**config.mk**
```make
export PLATFORM = asap7
export DESIGN_NAME = lcd_timing_monitor
export DESIGN_NICKNAME = d
export VERILOG_FILES = /design/src/rtl/lcd_timing_monitor.sv
export SDC_FILE = /design/constraint.sdc
export NUM_CORES = 1
export LEC_CHECK = 0
export BUFFER_PORTS_ARGS = -buffer_cell BUFx4_ASAP7_75t_R
export CAP_MARGIN = 15
export CORE_MARGIN = 0.5
export CORE_UTILIZATION = 35
export CORNER = BC
export CTS_CLUSTER_DIAMETER = 20
export CTS_CLUSTER_SIZE = 16
export DETAILED_ROUTE_END_ITERATION = 10
export GPL_ROUTABILITY_DRIVEN = 0
export GPL_TIMING_DRIVEN = 0
export PLACE_DENSITY = 0.6
export SYNTH_ARGS = -nofsm -noshare
export SYNTH_HDL_FRONTEND = slang
export SYNTH_SLANG_ARGS = --single-unit
```
**constraint.sdc**
```tcl
# times in ps, capacitances in fF
create_clock -name PixelClk -period 320 [get_ports PixelClk]
set_input_delay 64 -clock PixelClk [delete_from_list [all_inputs] [get_ports PixelClk]]
set_output_delay 64 -clock PixelClk [all_outputs]
set_load 3 [all_outputs]
```
**src/rtl/lcd_timing_monitor.sv**
```systemverilog
// Pixel-bus timing monitor: measures line/frame geometry from DE/HSYNC/VSYNC,
// declares lock on repeated identical frames and captures one probed pixel.
module lcd_timing_monitor #(
    parameter int CW          = 12,
    parameter int LOCK_FRAMES = 2,
    parameter int HS_ACT_LOW  = 1,
    parameter int VS_ACT_LOW  = 1
) (
    input  logic          PixelClk,
    input  logic          nRST,
    input  logic          LCD_DE,
    input  logic          LCD_HSYNC,
    input  logic          LCD_VSYNC,
    input  logic [4:0]    LCD_R,
    input  logic [5:0]    LCD_G,
    input  logic [4:0]    LCD_B,
    input  logic [CW-1:0] probe_x,
    input  logic [CW-1:0] probe_y,
    output logic [CW-1:0] h_total,
    output logic [CW-1:0] h_start,
    output logic [CW-1:0] h_active,
    output logic [CW-1:0] v_total,
    output logic [CW-1:0] v_active,
    output logic          frame_done,
    output logic          locked,
    output logic [15:0]   probe_pix,
    output logic          probe_stb,
    output logic          err_timeout
);

    typedef enum logic {SEEK, MEASURE} state_t;

    localparam logic [CW-1:0] ONE  = CW'(1);
    localparam logic [CW-1:0] MAXV = '1;

    state_t        state, state_n;
    logic          de_r, hs_r, vs_r, hs_d, vs_d;
    logic [15:0]   rgb_r;
    logic          hs_edge, vs_edge;

    // hcnt_q holds the in-line position of the current cycle; the edge cycle itself is position 0
    logic [CW-1:0] hcnt_q, lcnt, ycnt, de_cnt, first_off;
    logic          line_valid;
    logic [CW-1:0] ht_c, hst_c, ha_c;
    logic          have_ht, have_h, frame_bad;
    logic [CW-1:0] px_q, py_q;
    logic          probe_done;
    logic [3:0]    match_cnt;
    logic          lock_q;

    logic [CW-1:0] ht_n, hst_n, ha_n, vt_n, va_n;
    logic          have_ht_n, have_h_n, bad_n, same;
    logic [3:0]    match_n;
    logic [CW-1:0] cur_x, cur_y, sel_px, sel_py;
    logic          hit, to_hit;

    always_ff @(posedge PixelClk or negedge nRST) begin
        if (!nRST) begin
            de_r  <= 1'b0;
            hs_r  <= 1'b0;
            vs_r  <= 1'b0;
            hs_d  <= 1'b0;
            vs_d  <= 1'b0;
            rgb_r <= '0;
        end else begin
            de_r  <= LCD_DE;
            hs_r  <= (HS_ACT_LOW != 0) ? ~LCD_HSYNC : LCD_HSYNC;
            vs_r  <= (VS_ACT_LOW != 0) ? ~LCD_VSYNC : LCD_VSYNC;
            hs_d  <= hs_r;
            vs_d  <= vs_r;
            rgb_r <= {LCD_R, LCD_G, LCD_B};
        end
    end

    assign hs_edge = hs_r & ~hs_d;
    assign vs_edge = vs_r & ~vs_d;

    // Fires in the cycle a counter is about to reach all-ones, so the pulse is single
    assign to_hit = (!hs_edge && hcnt_q == MAXV - ONE) ||
                    (hs_edge && !vs_edge && lcnt == MAXV - ONE);

    always_comb begin
        state_n = state;
        if (to_hit)
            state_n = SEEK;
        else if (vs_edge)
            state_n = MEASURE;
    end

    always_ff @(posedge PixelClk or negedge nRST) begin
        if (!nRST) state <= SEEK;
        else       state <= state_n;
    end

    // Close out the line ending this cycle (if any) before any frame-end publish
    always_comb begin
        ht_n      = ht_c;
        hst_n     = hst_c;
        ha_n      = ha_c;
        have_ht_n = have_ht;
        have_h_n  = have_h;
        bad_n     = frame_bad;
        if (hs_edge && line_valid && state == MEASURE) begin
            if (!have_ht) begin
                ht_n      = hcnt_q;
                have_ht_n = 1'b1;
            end else if (hcnt_q != ht_c) begin
                bad_n = 1'b1;
            end
            if (de_cnt != '0) begin
                if (!have_h) begin
                    hst_n    = first_off;
                    ha_n     = de_cnt;
                    have_h_n = 1'b1;
                end else if (first_off != hst_c || de_cnt != ha_c) begin
                    bad_n = 1'b1;
                end
            end
        end
        vt_n = lcnt + (hs_edge ? ONE : '0);
        va_n = ycnt + ((hs_edge && de_cnt != '0) ? ONE : '0);
        same = !bad_n && ht_n == h_total && hst_n == h_start && ha_n == h_active &&
               vt_n == v_total && va_n == v_active;
        if (!same)
            match_n = 4'd0;
        else if (match_cnt == 4'hF)
            match_n = match_cnt;
        else
            match_n = match_cnt + 4'd1;
    end

    // Coordinates of the current cycle, with a DE coincident to an hs edge starting a new line
    always_comb begin
        cur_x  = hs_edge ? '0 : de_cnt;
        cur_y  = ycnt;
        if (vs_edge)
            cur_y = '0;
        else if (hs_edge && de_cnt != '0)
            cur_y = ycnt + ONE;
        sel_px = vs_edge ? probe_x : px_q;
        sel_py = vs_edge ? probe_y : py_q;
        hit    = de_r && (state == MEASURE || vs_edge) && (vs_edge || !probe_done) &&
                 cur_x == sel_px && cur_y == sel_py;
    end

    always_ff @(posedge PixelClk or negedge nRST) begin
        if (!nRST) begin
            hcnt_q      <= '0;
            lcnt        <= '0;
            ycnt        <= '0;
            de_cnt      <= '0;
            first_off   <= '0;
            line_valid  <= 1'b0;
            ht_c        <= '0;
            hst_c       <= '0;
            ha_c        <= '0;
            have_ht     <= 1'b0;
            have_h      <= 1'b0;
            frame_bad   <= 1'b0;
            px_q        <= '0;
            py_q        <= '0;
            probe_done  <= 1'b0;
            match_cnt   <= 4'd0;
            lock_q      <= 1'b0;
            h_total     <= '0;
            h_start     <= '0;
            h_active    <= '0;
            v_total     <= '0;
            v_active    <= '0;
            frame_done  <= 1'b0;
            probe_pix   <= '0;
            probe_stb   <= 1'b0;
            err_timeout <= 1'b0;
        end else begin
            frame_done  <= 1'b0;
            probe_stb   <= 1'b0;
            err_timeout <= 1'b0;

            if (hs_edge) begin
                hcnt_q     <= ONE;
                lcnt       <= (lcnt == MAXV) ? lcnt : lcnt + ONE;
                ycnt       <= ycnt + ((de_cnt != '0) ? ONE : '0);
                de_cnt     <= de_r ? ONE : '0;
                line_valid <= 1'b1;
            end else begin
                hcnt_q <= (hcnt_q == MAXV) ? hcnt_q : hcnt_q + ONE;
                if (de_r && de_cnt != MAXV)
                    de_cnt <= de_cnt + ONE;
            end
            if (de_r && (hs_edge || de_cnt == '0))
                first_off <= hs_edge ? '0 : hcnt_q;

            ht_c      <= ht_n;
            hst_c     <= hst_n;
            ha_c      <= ha_n;
            have_ht   <= have_ht_n;
            have_h    <= have_h_n;
            frame_bad <= bad_n;

            if (hit) begin
                probe_pix  <= rgb_r;
                probe_stb  <= 1'b1;
                probe_done <= 1'b1;
            end

            if (vs_edge) begin
                lcnt       <= '0;
                ycnt       <= '0;
                line_valid <= hs_edge;
                px_q       <= probe_x;
                py_q       <= probe_y;
                probe_done <= hit;
                ht_c       <= '0;
                hst_c      <= '0;
                ha_c       <= '0;
                have_ht    <= 1'b0;
                have_h     <= 1'b0;
                frame_bad  <= 1'b0;
            end

            if (to_hit) begin
                err_timeout <= 1'b1;
                lock_q      <= 1'b0;
                match_cnt   <= 4'd0;
            end else if (vs_edge && state == MEASURE) begin
                h_total    <= ht_n;
                h_start    <= hst_n;
                h_active   <= ha_n;
                v_total    <= vt_n;
                v_active   <= va_n;
                frame_done <= 1'b1;
                match_cnt  <= match_n;
                lock_q     <= (match_n >= 4'(LOCK_FRAMES - 1)) && !bad_n;
            end
        end
    end

    // A bad line seen mid-frame drops lock immediately rather than waiting for publish
    assign locked = lock_q && !frame_bad;

endmodule
```
**asap7_excerpts/config.mk**
```make
# Excerpt of asap7/config.mk
# The design's config.mk overrides what is set with ?=.
export DONT_USE_CELLS          = *x1p*_ASAP7* *xp*_ASAP7*
export DONT_USE_CELLS          += SDF* ICG*
export PLACE_DENSITY ?= 0.60
export MIN_ROUTING_LAYER       ?= M2
export MIN_CLK_ROUTING_LAYER   ?= M4
export MAX_ROUTING_LAYER       ?= M7
```
**asap7_excerpts/tech.lef**
```lef
# Excerpt of asap7/lef/asap7_tech_1x_201209.lef
LAYER M2
  TYPE ROUTING ;
  DIRECTION HORIZONTAL ;
  WIDTH 0.018 ;
  PITCH 0.045 0.036 ;
END M2
LAYER M3
  TYPE ROUTING ;
  DIRECTION VERTICAL ;
  PITCH 0.036 ;
  WIDTH 0.018 ;
END M3
LAYER M4
  TYPE ROUTING ;
  DIRECTION HORIZONTAL ;
  PITCH 0.048 ;
  WIDTH 0.024 ;
END M4
LAYER M5
  TYPE ROUTING ;
  DIRECTION VERTICAL ;
  PITCH 0.048 ;
  WIDTH 0.024 ;
END M5
LAYER M6
  TYPE ROUTING ;
  DIRECTION HORIZONTAL ;
  PITCH 0.064 ;
  WIDTH 0.032 ;
END M6
LAYER M7
  TYPE ROUTING ;
  DIRECTION VERTICAL ;
  PITCH 0.064 ;
  WIDTH 0.032 ;
  TYPE ROUTING ;
  DIRECTION VERTICAL ;
END M7
# Excerpt of asap7/lef/asap7sc7p5t_28_R_1x_220121a.lef
SITE asap7sc7p5t
  CLASS CORE ;
  SIZE 0.054 BY 0.270 ;
END asap7sc7p5t
```
**asap7_excerpts/setRC.tcl**
```tcl
# Excerpt of asap7/setRC.tcl
# kohm/um and fF/um, for estimates until the routed wires are extracted.
set_layer_rc -layer M2 -resistance 4.62311E-02 -capacitance 1.84542E-01
set_layer_rc -layer M3 -resistance 3.63251E-02 -capacitance 1.53955E-01
set_layer_rc -layer M4 -resistance 2.03083E-02 -capacitance 1.89434E-01
set_layer_rc -layer M5 -resistance 1.93005E-02 -capacitance 1.71593E-01
set_layer_rc -layer M6 -resistance 1.18619E-02 -capacitance 1.76146E-01
set_layer_rc -layer M7 -resistance 1.25311E-02 -capacitance 1.47030E-01
set_wire_rc -signal -resistance 3.23151E-02 -capacitance 1.73323E-01
set_wire_rc -clock -resistance 5.13971E-02 -capacitance 1.44549E-01
```
**asap7_excerpts/cells.lib**
```liberty
/* Parts of the Liberty data used for synthesis and timing (excerpt, values as in the source).
   Cells: for some kinds of gate, the type with the most instances after synthesis (run 1). It also
   covers part of the worst setup path after synthesis (run 1). Some of that path's arcs have their
   delay table, in full. Units and nominal conditions, the same in each file, are given once.
   Everything else is left out. */
/* asap7/lib/NLDM/asap7sc7p5t_AO_RVT_FF_nldm_211120.lib.gz */
library (asap7sc7p5t_AO_RVT_FF_nldm_211120) {
  delay_model : table_lookup;
  capacitive_load_unit (1,ff);
  leakage_power_unit : "1pW";
  time_unit : "1ps";
  voltage_unit : "1V";
  nom_temperature : 0;
  nom_voltage : 0.77;
  operating_conditions (PVT_0P77V_0C) {
    process : 1;
    temperature : 0;
    voltage : 0.77;
  }
  cell (AO21x1_ASAP7_75t_R) {
    area : 0.08748;
    leakage_power () {
      value : 82.0151;
    }
    pin (Y) {
      direction : output;
      function : "(A1 * A2) + (B)";
    }
    pin (A1) {
      direction : input;
      capacitance : 0.620008;
    }
    pin (A2) {
      direction : input;
      capacitance : 0.634173;
    }
    pin (B) {
      direction : input;
      capacitance : 0.634463;
    }
  }
}
/* asap7/lib/NLDM/asap7sc7p5t_INVBUF_RVT_FF_nldm_220122.lib.gz */
library (asap7sc7p5t_INVBUF_RVT_FF_nldm_211120) {
  cell (BUFx2_ASAP7_75t_R) {
    area : 0.0729;
    leakage_power () {
      value : 86.9786;
    }
    pin (Y) {
      direction : output;
      function : "A";
    }
    pin (A) {
      direction : input;
      capacitance : 0.577042;
    }
  }
  cell (INVx1_ASAP7_75t_R) {
    area : 0.04374;
    leakage_power () {
      value : 32.6162;
    }
    pin (Y) {
      direction : output;
      function : "!A";
    }
    pin (A) {
      direction : input;
      capacitance : 0.683716;
    }
  }
}
/* asap7/lib/NLDM/asap7sc7p5t_SIMPLE_RVT_FF_nldm_211120.lib.gz */
library (asap7sc7p5t_SIMPLE_RVT_FF_nldm_250407) {
  lu_table_template (delay_template_7x7) {
    variable_1 : input_net_transition;
    variable_2 : total_output_net_capacitance;
  }
  cell (AND2x2_ASAP7_75t_R) {
    area : 0.08748;
    cell_leakage_power : 91.3895;
    leakage_power () {
      value : 91.3895;
    }
    pin (Y) {
      direction : output;
      function : "(A * B)";
    }
    pin (A) {
      direction : input;
      capacitance : 0.565527;
    }
    pin (B) {
      direction : input;
      capacitance : 0.577011;
    }
  }
  cell (AND5x2_ASAP7_75t_R) {
    area : 0.2916;
    pin (Y) {
      direction : output;
      function : "(A * B * C * D * E)";
      timing () {
        related_pin : "D";
        timing_sense : positive_unate;
        timing_type : combinational;
        cell_rise (delay_template_7x7) {
          index_1 ("5, 10, 20, 40, 80, 160, 320");
          index_2 ("5.76, 11.52, 23.04, 46.08, 92.16, 184.32, 368.64");
          values ( \
            "35.7028, 44.7814, 60.9425, 91.6865, 152.499, 273.962, 516.817", \
            "36.7205, 45.7916, 61.9749, 92.7058, 153.518, 274.973, 517.808", \
            "38.3119, 47.3859, 63.571, 94.3073, 155.121, 276.579, 519.412", \
            "40.7251, 49.857, 66.0272, 96.7995, 157.612, 279.085, 521.926", \
            "43.8366, 53.1216, 69.5145, 100.393, 161.228, 282.671, 525.494", \
            "47.8755, 57.3034, 73.8144, 104.893, 165.951, 287.387, 530.262", \
            "51.7123, 61.6117, 78.4196, 109.616, 170.697, 292.464, 535.357" \
          );
        }
      }
    }
    pin (A) {
      direction : input;
      capacitance : 1.08663;
    }
    pin (B) {
      direction : input;
      capacitance : 1.0386;
    }
    pin (C) {
      direction : input;
      capacitance : 1.07039;
    }
    pin (D) {
      direction : input;
      capacitance : 1.03709;
    }
    pin (E) {
      direction : input;
      capacitance : 1.02537;
    }
  }
  cell (OR5x1_ASAP7_75t_R) {
    area : 0.11664;
    pin (Y) {
      direction : output;
      function : "(A) + (B) + (C) + (D) + (E)";
      timing () {
        related_pin : "D";
        timing_sense : positive_unate;
        timing_type : combinational;
        cell_fall (delay_template_7x7) {
          index_1 ("5, 10, 20, 40, 80, 160, 320");
          index_2 ("0.72, 1.44, 2.88, 5.76, 11.52, 23.04, 46.08");
          values ( \
            "31.0154, 34.1902, 39.3472, 47.8413, 62.5728, 89.858, 143.277", \
            "31.9488, 35.1254, 40.2692, 48.7728, 63.4906, 90.7866, 144.206", \
            "33.6021, 36.7786, 41.9195, 50.4247, 65.15, 92.4509, 145.871", \
            "36.3921, 39.5975, 44.7668, 53.2798, 68.0244, 95.3381, 148.739", \
            "40.2084, 43.5131, 48.8743, 57.6098, 72.5667, 99.9795, 153.383", \
            "46.3699, 49.8347, 55.3851, 64.3203, 79.5006, 107.21, 160.851", \
            "57.3596, 61.1592, 67.1435, 76.5934, 92.1576, 120.086, 173.673" \
          );
        }
      }
    }
    pin (A) {
      direction : input;
      capacitance : 0.56734;
    }
    pin (B) {
      direction : input;
      capacitance : 0.522478;
    }
    pin (C) {
      direction : input;
      capacitance : 0.520474;
    }
    pin (D) {
      direction : input;
      capacitance : 0.52088;
    }
    pin (E) {
      direction : input;
      capacitance : 0.561649;
    }
  }
}
/* asap7/lib/NLDM/asap7sc7p5t_SEQ_RVT_FF_nldm_220123.lib */
library (asap7sc7p5t_SEQ_RVT_FF_nldm_220123) {
  cell (DFFASRHQNx1_ASAP7_75t_R) {
    area : 0.37908;
    leakage_power () {
      value : 190.671;
    }
    pin (QN) {
      direction : output;
      function : "IQN";
    }
    pin (CLK) {
      direction : input;
      capacitance : 0.503152;
    }
    pin (D) {
      direction : input;
      capacitance : 0.623429;
    }
    pin (RESETN) {
      direction : input;
      capacitance : 0.802909;
    }
    pin (SETN) {
      direction : input;
      capacitance : 1.16446;
    }
    ff (IQN,IQNN) {
      clear : "!SETN";
      clocked_on : "CLK";
      next_state : "!D";
      preset : "!RESETN";
    }
  }
}
```
== Cells and area after synthesis (run 1), for the excerpt's cell types ==
{| class="wikitable"
|+ Instances and area
! library cell !! number !! area (um^2)
|-
| DFFASRHQNx1 || 227 || 86.051
|-
| INVx1 || 145 || 6.342
|-
| AO21x1 || 104 || 9.098
|-
| AND2x2 || 84 || 7.348
|-
| BUFx2 || 62 || 4.520
|-
| OR5x1 || 22 || 2.566
|-
| AND5x2 || 3 || 0.875
|-
| types not in the excerpt (45) || 642 || 75.014
|-
| total || 1289 || 191.814
|}

== Cell delays on the worst setup path before layout (run 1) ==
OpenSTA, ideal clock, no wires.

* Kind: register to register
* Clock arrival at the launching flip-flop: 0.0 ps

{| class="wikitable"
|+ Arc by arc
! library cell !! timing arc !! transitions !! input slew (ps) !! load capacitance (fF) !! arc delay (ps)
|-
| DFFASRHQNx1 || CLK -> QN || rise -> fall || 0.0 || 4.23 || 49.7
|-
| OR5x1 || B -> Y || fall -> fall || 33.2 || 1.75 || 37.7
|-
| OR2x6 || B -> Y || fall -> fall || 17.2 || 5.48 || 23.1
|-
| OR5x1 || D -> Y || fall -> fall || 10.5 || 1.08 || 33.6
|-
| XOR2x2 || B -> Y || fall -> rise || 13.3 || 3.22 || 29.5
|-
| XNOR2x2 || B -> Y || rise -> fall || 14.2 || 2.31 || 28.1
|-
| AOI21x1 || A2 -> Y || fall -> rise || 10.9 || 1.04 || 9.8
|-
| AND5x2 || D -> Y || rise -> rise || 13.5 || 7.09 || 39.4
|-
| NAND3x2 || C -> Y || rise -> fall || 28.6 || 10.23 || 19.1
|-
| BUFx12f || A -> Y || fall -> fall || 32.0 || 11.19 || 21.2
|-
| AOI21x1 || A2 -> Y || fall -> rise || 10.0 || 0.62 || 8.5
|}

* Arrival time: 299.6 ps
* Data required time: 305.0 ps
* Slack: 5.3 ps

==> key figures, run 1 <==
Status
  – Status: finished, violations left
  – Violated checks: setup timing

Power
  – Int Pwr: between 2 and 2.5 mW
  – Leak: 135.1 nW
  – Power per Cell Area: 14610 nW/um^2
  – Psw: 1.187 mW
  – Reg power frac: 31.7%
  – Combinational share of power: 41.8%
  – Worst VDD drop: 0.005057 V
  – Clock share of power: 26.5%
  – Sw frac: 34.65%

Timing
  – RSZ-0062 raised after global routing: yes
  – Final Skew: roughly 6.3 ps
  – Minimum hold slack: 6.661 ps
  – Crit share post-route: 103.8%
  – Worst-Margin Slew: 177.5 ps
  – # setup viols final: 1
  – Final hold viol count: 0
  – Max Freq: 3011 MHz
  – Worst rel slew slack: 44.54%
  – Setup TNS Final: -12.15 ps
  – Worst Slack Setup Final: -12.15 ps
  – Max Slew Vio Count: 0
  – Tmin final: 332.2 ps

Synth
  – Post-Synthesis Cells: 1289
  – Share of the synthesized area in the top cell type: 44.86%
  – Synth top cells by count: DFFASRHQNx1 (227), INVx1 (145), AO21x1 (104)
  – Sequential fraction of the synthesis area: 44.86%
  – Top post-synthesis cells by area: DFFASRHQNx1 (45%), XOR2x2 (5.1%), XNOR2x2 (4.9%)
  – Post-synth top area cell: DFFASRHQNx1
  – Main synth FF type: DFFASRHQNx1
  – Synthesized area: 191.8 um^2
  – FF+latch count, synth: around 230
  – Unique cell type count in the Yosys netlist: 52
  – Yosys warns: 1
  – Most numerous cell in the Yosys netlist: DFFASRHQNx1
  – Synthesized area per cell: 0.1488 um^2
  – Ys async rst share: 100.0%

Worst setup path
  – Worst Path Class, Setup: reg -> reg
  – Crit path max-delay family: simple AND/OR/NAND/NOR gates
  – Most Frequent Cell on Critical Path: OR5x1
  – CP peak stage delay: 42 ps
  – Critical path buffers and inverters: 3
  – Critical Path Source Type: flop
  – Crit-path cells: BUFx6f > INVx6 > AND2x4 > BUFx4f > AND4x1 > AOI22x1 > AO32x1 > OR5x1 > OR5x1 > OR5x1 > OAI21x1
  – Worst setup EP type: flop
  – CP max stage cell: DFFASRHQNx1
  – Data arrival, critical path: 381 ps
  – Critical path peak fanout: 10
  – Worst path required time: 368 ps

Cells and area
  – Layout cell share with drive strength beyond 1: 36.62%
  – Total Nets Final: 1787
  – Non-Filler Instances: 1914
  – N_diodes: 0
  – Multi-input logic area: 91.08 um^2
  – Fillers: ~2700
  – Finished layout cell area: 234.6 um^2
  – Register area: 86.05 um^2
  – Regs by FF count: probe_pix: 16 flops, rgb_r: 16 flops
  – Layout area overhead: 22.29%

Clock network
  – Clock root buffer: BUFx8
  – Num CTS Buffers: 18
  – Later-pin clock latency in the skew report: 67 ps
  – Htree depth: 1
  – Clk slew on worst S/H paths: between 10 and 15 ps
  – CTS Sinks: 227
  – CTS tree: done
  – Clock buffer depth: 3

Placement
  – Placed insts: 1813
  – PortBufs: 124
  – Pre-CTS WS: -34.39 ps
  – Detailed placement HPWL: 3.708 mm
  – Dpl cell area: 220.0 um^2

Detailed routing
  – Pre-antenna DRT Iters: 4
  – M3 wire len: 2.522 mm
  – Via Count: 14280
  – Via density: 7.462
  – M4 WL post-DR: 513 um
  – Final antenna-violating net count: 0
  – Starting DRT DRC Count: 268
  – WL/cell: 2.662 um
  – Top Metal Used: M5
  – M2 WL: roughly 1.9 mm
  – Drt drc: 0
  – Routed WL: 5.096 mm

Global routing
  – First-pass GRT wire length: roughly 7.5 mm
  – Largest net degree at the start of global routing: 88
  – Global-route usage over all layers: 10.21%
  – Grt total ovfl: 0
  – Vias in the first global route: 12450

Floorplan
  – Die H: 24.41 um
  – Die area: 595.8 um^2
  – Boundary pin count: 125
  – Initial Util: a little over a third
  – Die X: 24.41 um
  – Num rows: 86
  – Core area: roughly 540 um^2

Run
  – Max cap viols: 0

Worst hold path
  – Hold crit path type: in -> async
[final timing paths]
path	start	to	slack, ps	cells past startpoint
setup / recovery	hs_r	lock_q	-12	11
hold / removal	nRST	probe_pix[6]	7	1
setup reg to reg	hs_r	lock_q	-12	11
hold reg to reg	probe_done	probe_done	39	1
max in group asynchronous	nRST	h_start[9]	176	2
min in group PixelClk	LCD_VSYNC	vs_r	7	2
[cells by family after synthesis]
| group | Yosys count | synth area share [%] |
|---|---|---|
| AOI/OAI and AO/OA | 284 | 16.12 |
| xor gates and xnor gates | 124 | 10.40 |
| buffers and inverters | 243 | 7.829 |
| DFF | 227 | 44.86 |
| other | 1 | 0.02280 |
| and+or+nand+nor | 410 | 20.77 |
[stage by stage]
stage / utilization (%) / total power, mW
5_1_grt: 43.31 / 3.529
6_report: 43.31 / 3.427
4_1_cts: 42.92 / 3.414
3_5_place_dp: 40.62 / 2.434
2_1_floorplan: - / 2.140
3_3_place_gp: 40.50 / 2.428
[power groups by stage]
stage	logic (mW)	registers [mW]	clock network [mW]
after global routing	1.48	1.09	0.951
after global placement	1.32	1.11	0
after floorplan	1.05	1.09	0
final	1.43	1.09	0.907
after detailed placement	1.33	1.11	0
after CTS	1.41	1.09	0.918
[layer usage]
metal  GRT usage (%)  vias to the layer above
M5             1.723                        0
M4             2.123                       99
M3             21.07                      955
M1                 -                     5024
M7                 0                        -
M2             24.86                     8205
M6                 0                        0
[cell type report]
cell class                      instances  area share (%)
Multi-Input combinational cell        819           38.83
Sequential cell                       227           36.68
Timing Repair Buffer                  208           8.708
Tie cell                              227           4.233
Buffer                                 92           4.003
Inverter                              149           2.847
Clock buffer                           19           2.412
Tap cell                              172           2.138
Clock inverter                          1          0.1492
[placed cells by master (no fill, tap or decap), types with 43 or more instances in the layout]
cell type / instances
AND2x2: 82
AND3x1: 70
AO21x1: 102
AOI21x1: 47
BUFx2: 70
BUFx3: 66
BUFx4: 123
DFFASRHQNx1: 227
INVx1: 145
NOR2x1: 43
OA21x2: 48
TIEHIx1: 227
XNOR2x2: 59
XOR2x2: 61
[what timing repair did]
item | in CTS | in global routing
setup buffers | 41 | 22
gates resized for setup | 47 | 8
hold buffers | 18 | 0
pin swaps | 22 | 9
setup endpoints to repair | 19 | 19
cloned | 2 | 0
endpoints found under the hold margin | 18 | 0
(Power assumes the default switching activity.)
==> run 2, diff against run 1 <==
- CORE_MARGIN: 0.5 -> unset
==> key figures, run 2 (synthesis gave the netlist of run 1 again) <==
Timing
  – Crit share post-route: 103.7% (-0.13 points)
  – Final Skew: 6.798 ps (+0.5477 ps)
  – # setup viols final: 1 (unchanged)
  – Max Slew Vio Count: 0 (unchanged)
  – Final hold viol count: 0 (unchanged)
  – Max Freq: 3015 MHz (+0.13%)
  – Worst rel slew slack: 31.73% (-13 points)
  – RSZ-0062 raised after global routing: yes
  – Tmin final: 331.7 ps (-0.4216 ps)
  – Worst Slack Setup Final: -11.73 ps (+0.4216 ps)
  – Worst-Margin Slew: 218.5 ps (+41.00 ps)

Floorplan
  – Core area: 542.9 um^2 (+0.23%)
  – Die area: 645.7 um^2 (+8.4%)
  – Die H: 25.41 um (+4.1%)
  – Initial Util: 35.33% (-0.082 points)
  – Boundary pin count: 125 (unchanged)
  – Die X: 25.41 um (+4.1%)
  – Num rows: 86 (unchanged)

Run
  – Max cap viols: 0 (unchanged)

Cells and area
  – Fillers: 2728 (+1.6%)
  – Regs by FF count: probe_pix: 16 flops, rgb_r: 16 flops
  – Finished layout cell area: 236.4 um^2 (+0.79%)
  – N_diodes: 0 (unchanged)
  – Final core occ: 43.55% (+0.24 points)
  – Layout area overhead: 23.26%
  – Total Nets Final: 1801 (+0.78%)
  – Layout cell share with drive strength beyond 1: 37.30% (+0.68 points)
  – Commonest non-fill, non-tap cells in the layout: DFFASRHQNx1 (227), TIEHIx1 (227), INVx1 (145), BUFx4 (123), AO21x1 (102)

Clock network
  – Htree depth: 1 (unchanged)
  – Clock root buffer: BUFx8
  – CTS tree: done
  – Clock buffer depth: 3 (unchanged)
  – Num CTS Buffers: 18 (unchanged)
  – Later-pin clock latency in the skew report: 68 ps (about the same)
  – CTS Sinks: 227 (unchanged)
  – Clk slew on worst S/H paths: 11 ps (about the same)

Global routing
  – Grt total ovfl: 0 (unchanged)
  – Global-route usage over all layers: 9.480% (-0.73 points)
  – First-pass GRT wire length: 7.568 mm (+1.6%)
  – Vias in the first global route: 12610 (+1.3%)
  – Global Route M4 Usage: 2.227% (+0.10 points)
  – M3 usage: 19.83% (-1.2 points)
  – Largest net degree at the start of global routing: 75 (-15%)
  – Gr busiest metal: M2
  – GRT M2 Usage: 22.53% (-2.3 points)

Worst setup path
  – Critical Path Source Type: flop
  – Critical path peak fanout: 5 (-5)
  – Worst path required time: 369 ps (about the same)
  – Worst setup EP type: flop
  – Worst Path Class, Setup: reg -> reg
  – Data arrival, critical path: 380 ps (about the same)

Detailed routing
  – M2 WL: 1.990 mm (+2.6%)
  – Via Count: 14370 (+0.63%)
  – Starting DRT DRC Count: 308 (+15%)
  – WL/cell: 2.705 um (+1.6%)
  – Pre-antenna DRT Iters: 4 (unchanged)
  – M4 WL post-DR: 497 um (-3.1%)
  – Routed WL: 5.215 mm (+2.3%)
  – Final antenna-violating net count: 0 (unchanged)
  – Via density: 7.455 (-0.10%)
  – Drt drc: 0 (unchanged)
  – M3 wire len: 2.611 mm (+3.5%)

Power
  – Worst VDD drop: 0.004067 V (-20%)
  – Clock share of power: 26.5% (about the same)
  – Tot Pwr: 3.423 mW (-0.12%)
  – Leak: 137.3 nW (+1.6%)
  – Int Pwr: 2.233 mW (-0.30%)
  – Reg power frac: 31.8% (about the same)
  – Power per Cell Area: 14480 nW/um^2 (-0.91%)
  – Combinational share of power: 41.7% (about the same)
  – Psw: 1.190 mW (+0.21%)
  – Sw frac: 34.76% (+0.12 points)

Placement
  – PortBufs: 124 (unchanged)
  – Pre-CTS WS: -37.49 ps (-3.103 ps)
  – Detailed placement HPWL: 3.818 mm (+3.0%)
  – Dpl cell area: 220.3 um^2 (+0.15%)

Status
  – Violated checks: setup timing
  – Status: finished, violations left

Worst hold path
  – Hold crit path type: in -> async
run 2: final timing paths:
check                      startpoint            to  slack [ps]  cells past startpoint
max                        line_valid        lock_q         -12                     10
min                              nRST  probe_pix[0]           6                      1
max reg2reg                line_valid        lock_q         -12                     10
min reg2reg                probe_done    probe_done          39                      1
max in group asynchronous        nRST    h_start[3]         202                      3
min in group PixelClk       LCD_HSYNC          hs_r           6                      2
run 2: critical path, cell delays in order (launching register included):
cell         delay (ps)
DFFASRHQNx1          53
OR2x6                26
OR4x2                38
BUFx3                17
OA21x2               20
OA21x2               18
OR4x1                26
OR5x1                31
OR5x1                40
OR5x1                32
OAI21x1              11
run 2: power by group through the flow:
stage | Combinational (mW) | Sequential, mW | Clock [mW]
global placement | 1.32 | 1.11 | 0
finish | 1.43 | 1.09 | 0.908
global route | 1.47 | 1.09 | 0.951
floorplan | 1.05 | 1.09 | 0
detailed placement | 1.33 | 1.11 | 0
CTS | 1.41 | 1.09 | 0.922
run 2: repair_timing:
item / 4_1_cts / 5_1_grt
gates cloned: 2 / 3
setup buffers: 51 / 26
endpoints found under the setup margin: 19 / 19
pin swaps: 29 / 26
resized for setup: 53 / 14
hold buffers: 16 / 1
endpoints found under the hold margin: 16 / 1
run 2: layout make-up:
class / instances / area (um^2) / area share (%)
tie cells: 227 / 9.929 / 4.200
inverters: 149 / 6.663 / 2.818
multi-input cells: 819 / 91.27 / 38.60
flip-flops and latches: 227 / 86.05 / 36.40
plain buffers: 89 / 9.156 / 3.873
repair buffers: 225 / 22.34 / 9.447
well taps: 172 / 5.016 / 2.121
clock buffers: 19 / 5.657 / 2.393
clock inverters: 1 / 0.3499 / 0.1480
run 2: through the flow:
step | hold WS (ps) | instances | setup TNS (ps)
after detailed placement | 38.50 | 1814 | -308.5
after CTS | 0.7396 | 1902 | -7.535
after floorplan | 36.95 | 1515 | 0
final | 6.197 | 1928 | -11.73
after global placement | 38.14 | 1811 | -294.9
after global routing | 2.847 | 1928 | -46.34
run 2: per-layer routing:
metal / part of all wire [%] / vias to the layer above
M7: 0 / -
M6: 0 / 0
M5: 2.2 / 0
M4: 9.5 / 109
M3: 50 / 900
M2: 38 / 8310
M1: - / 5054
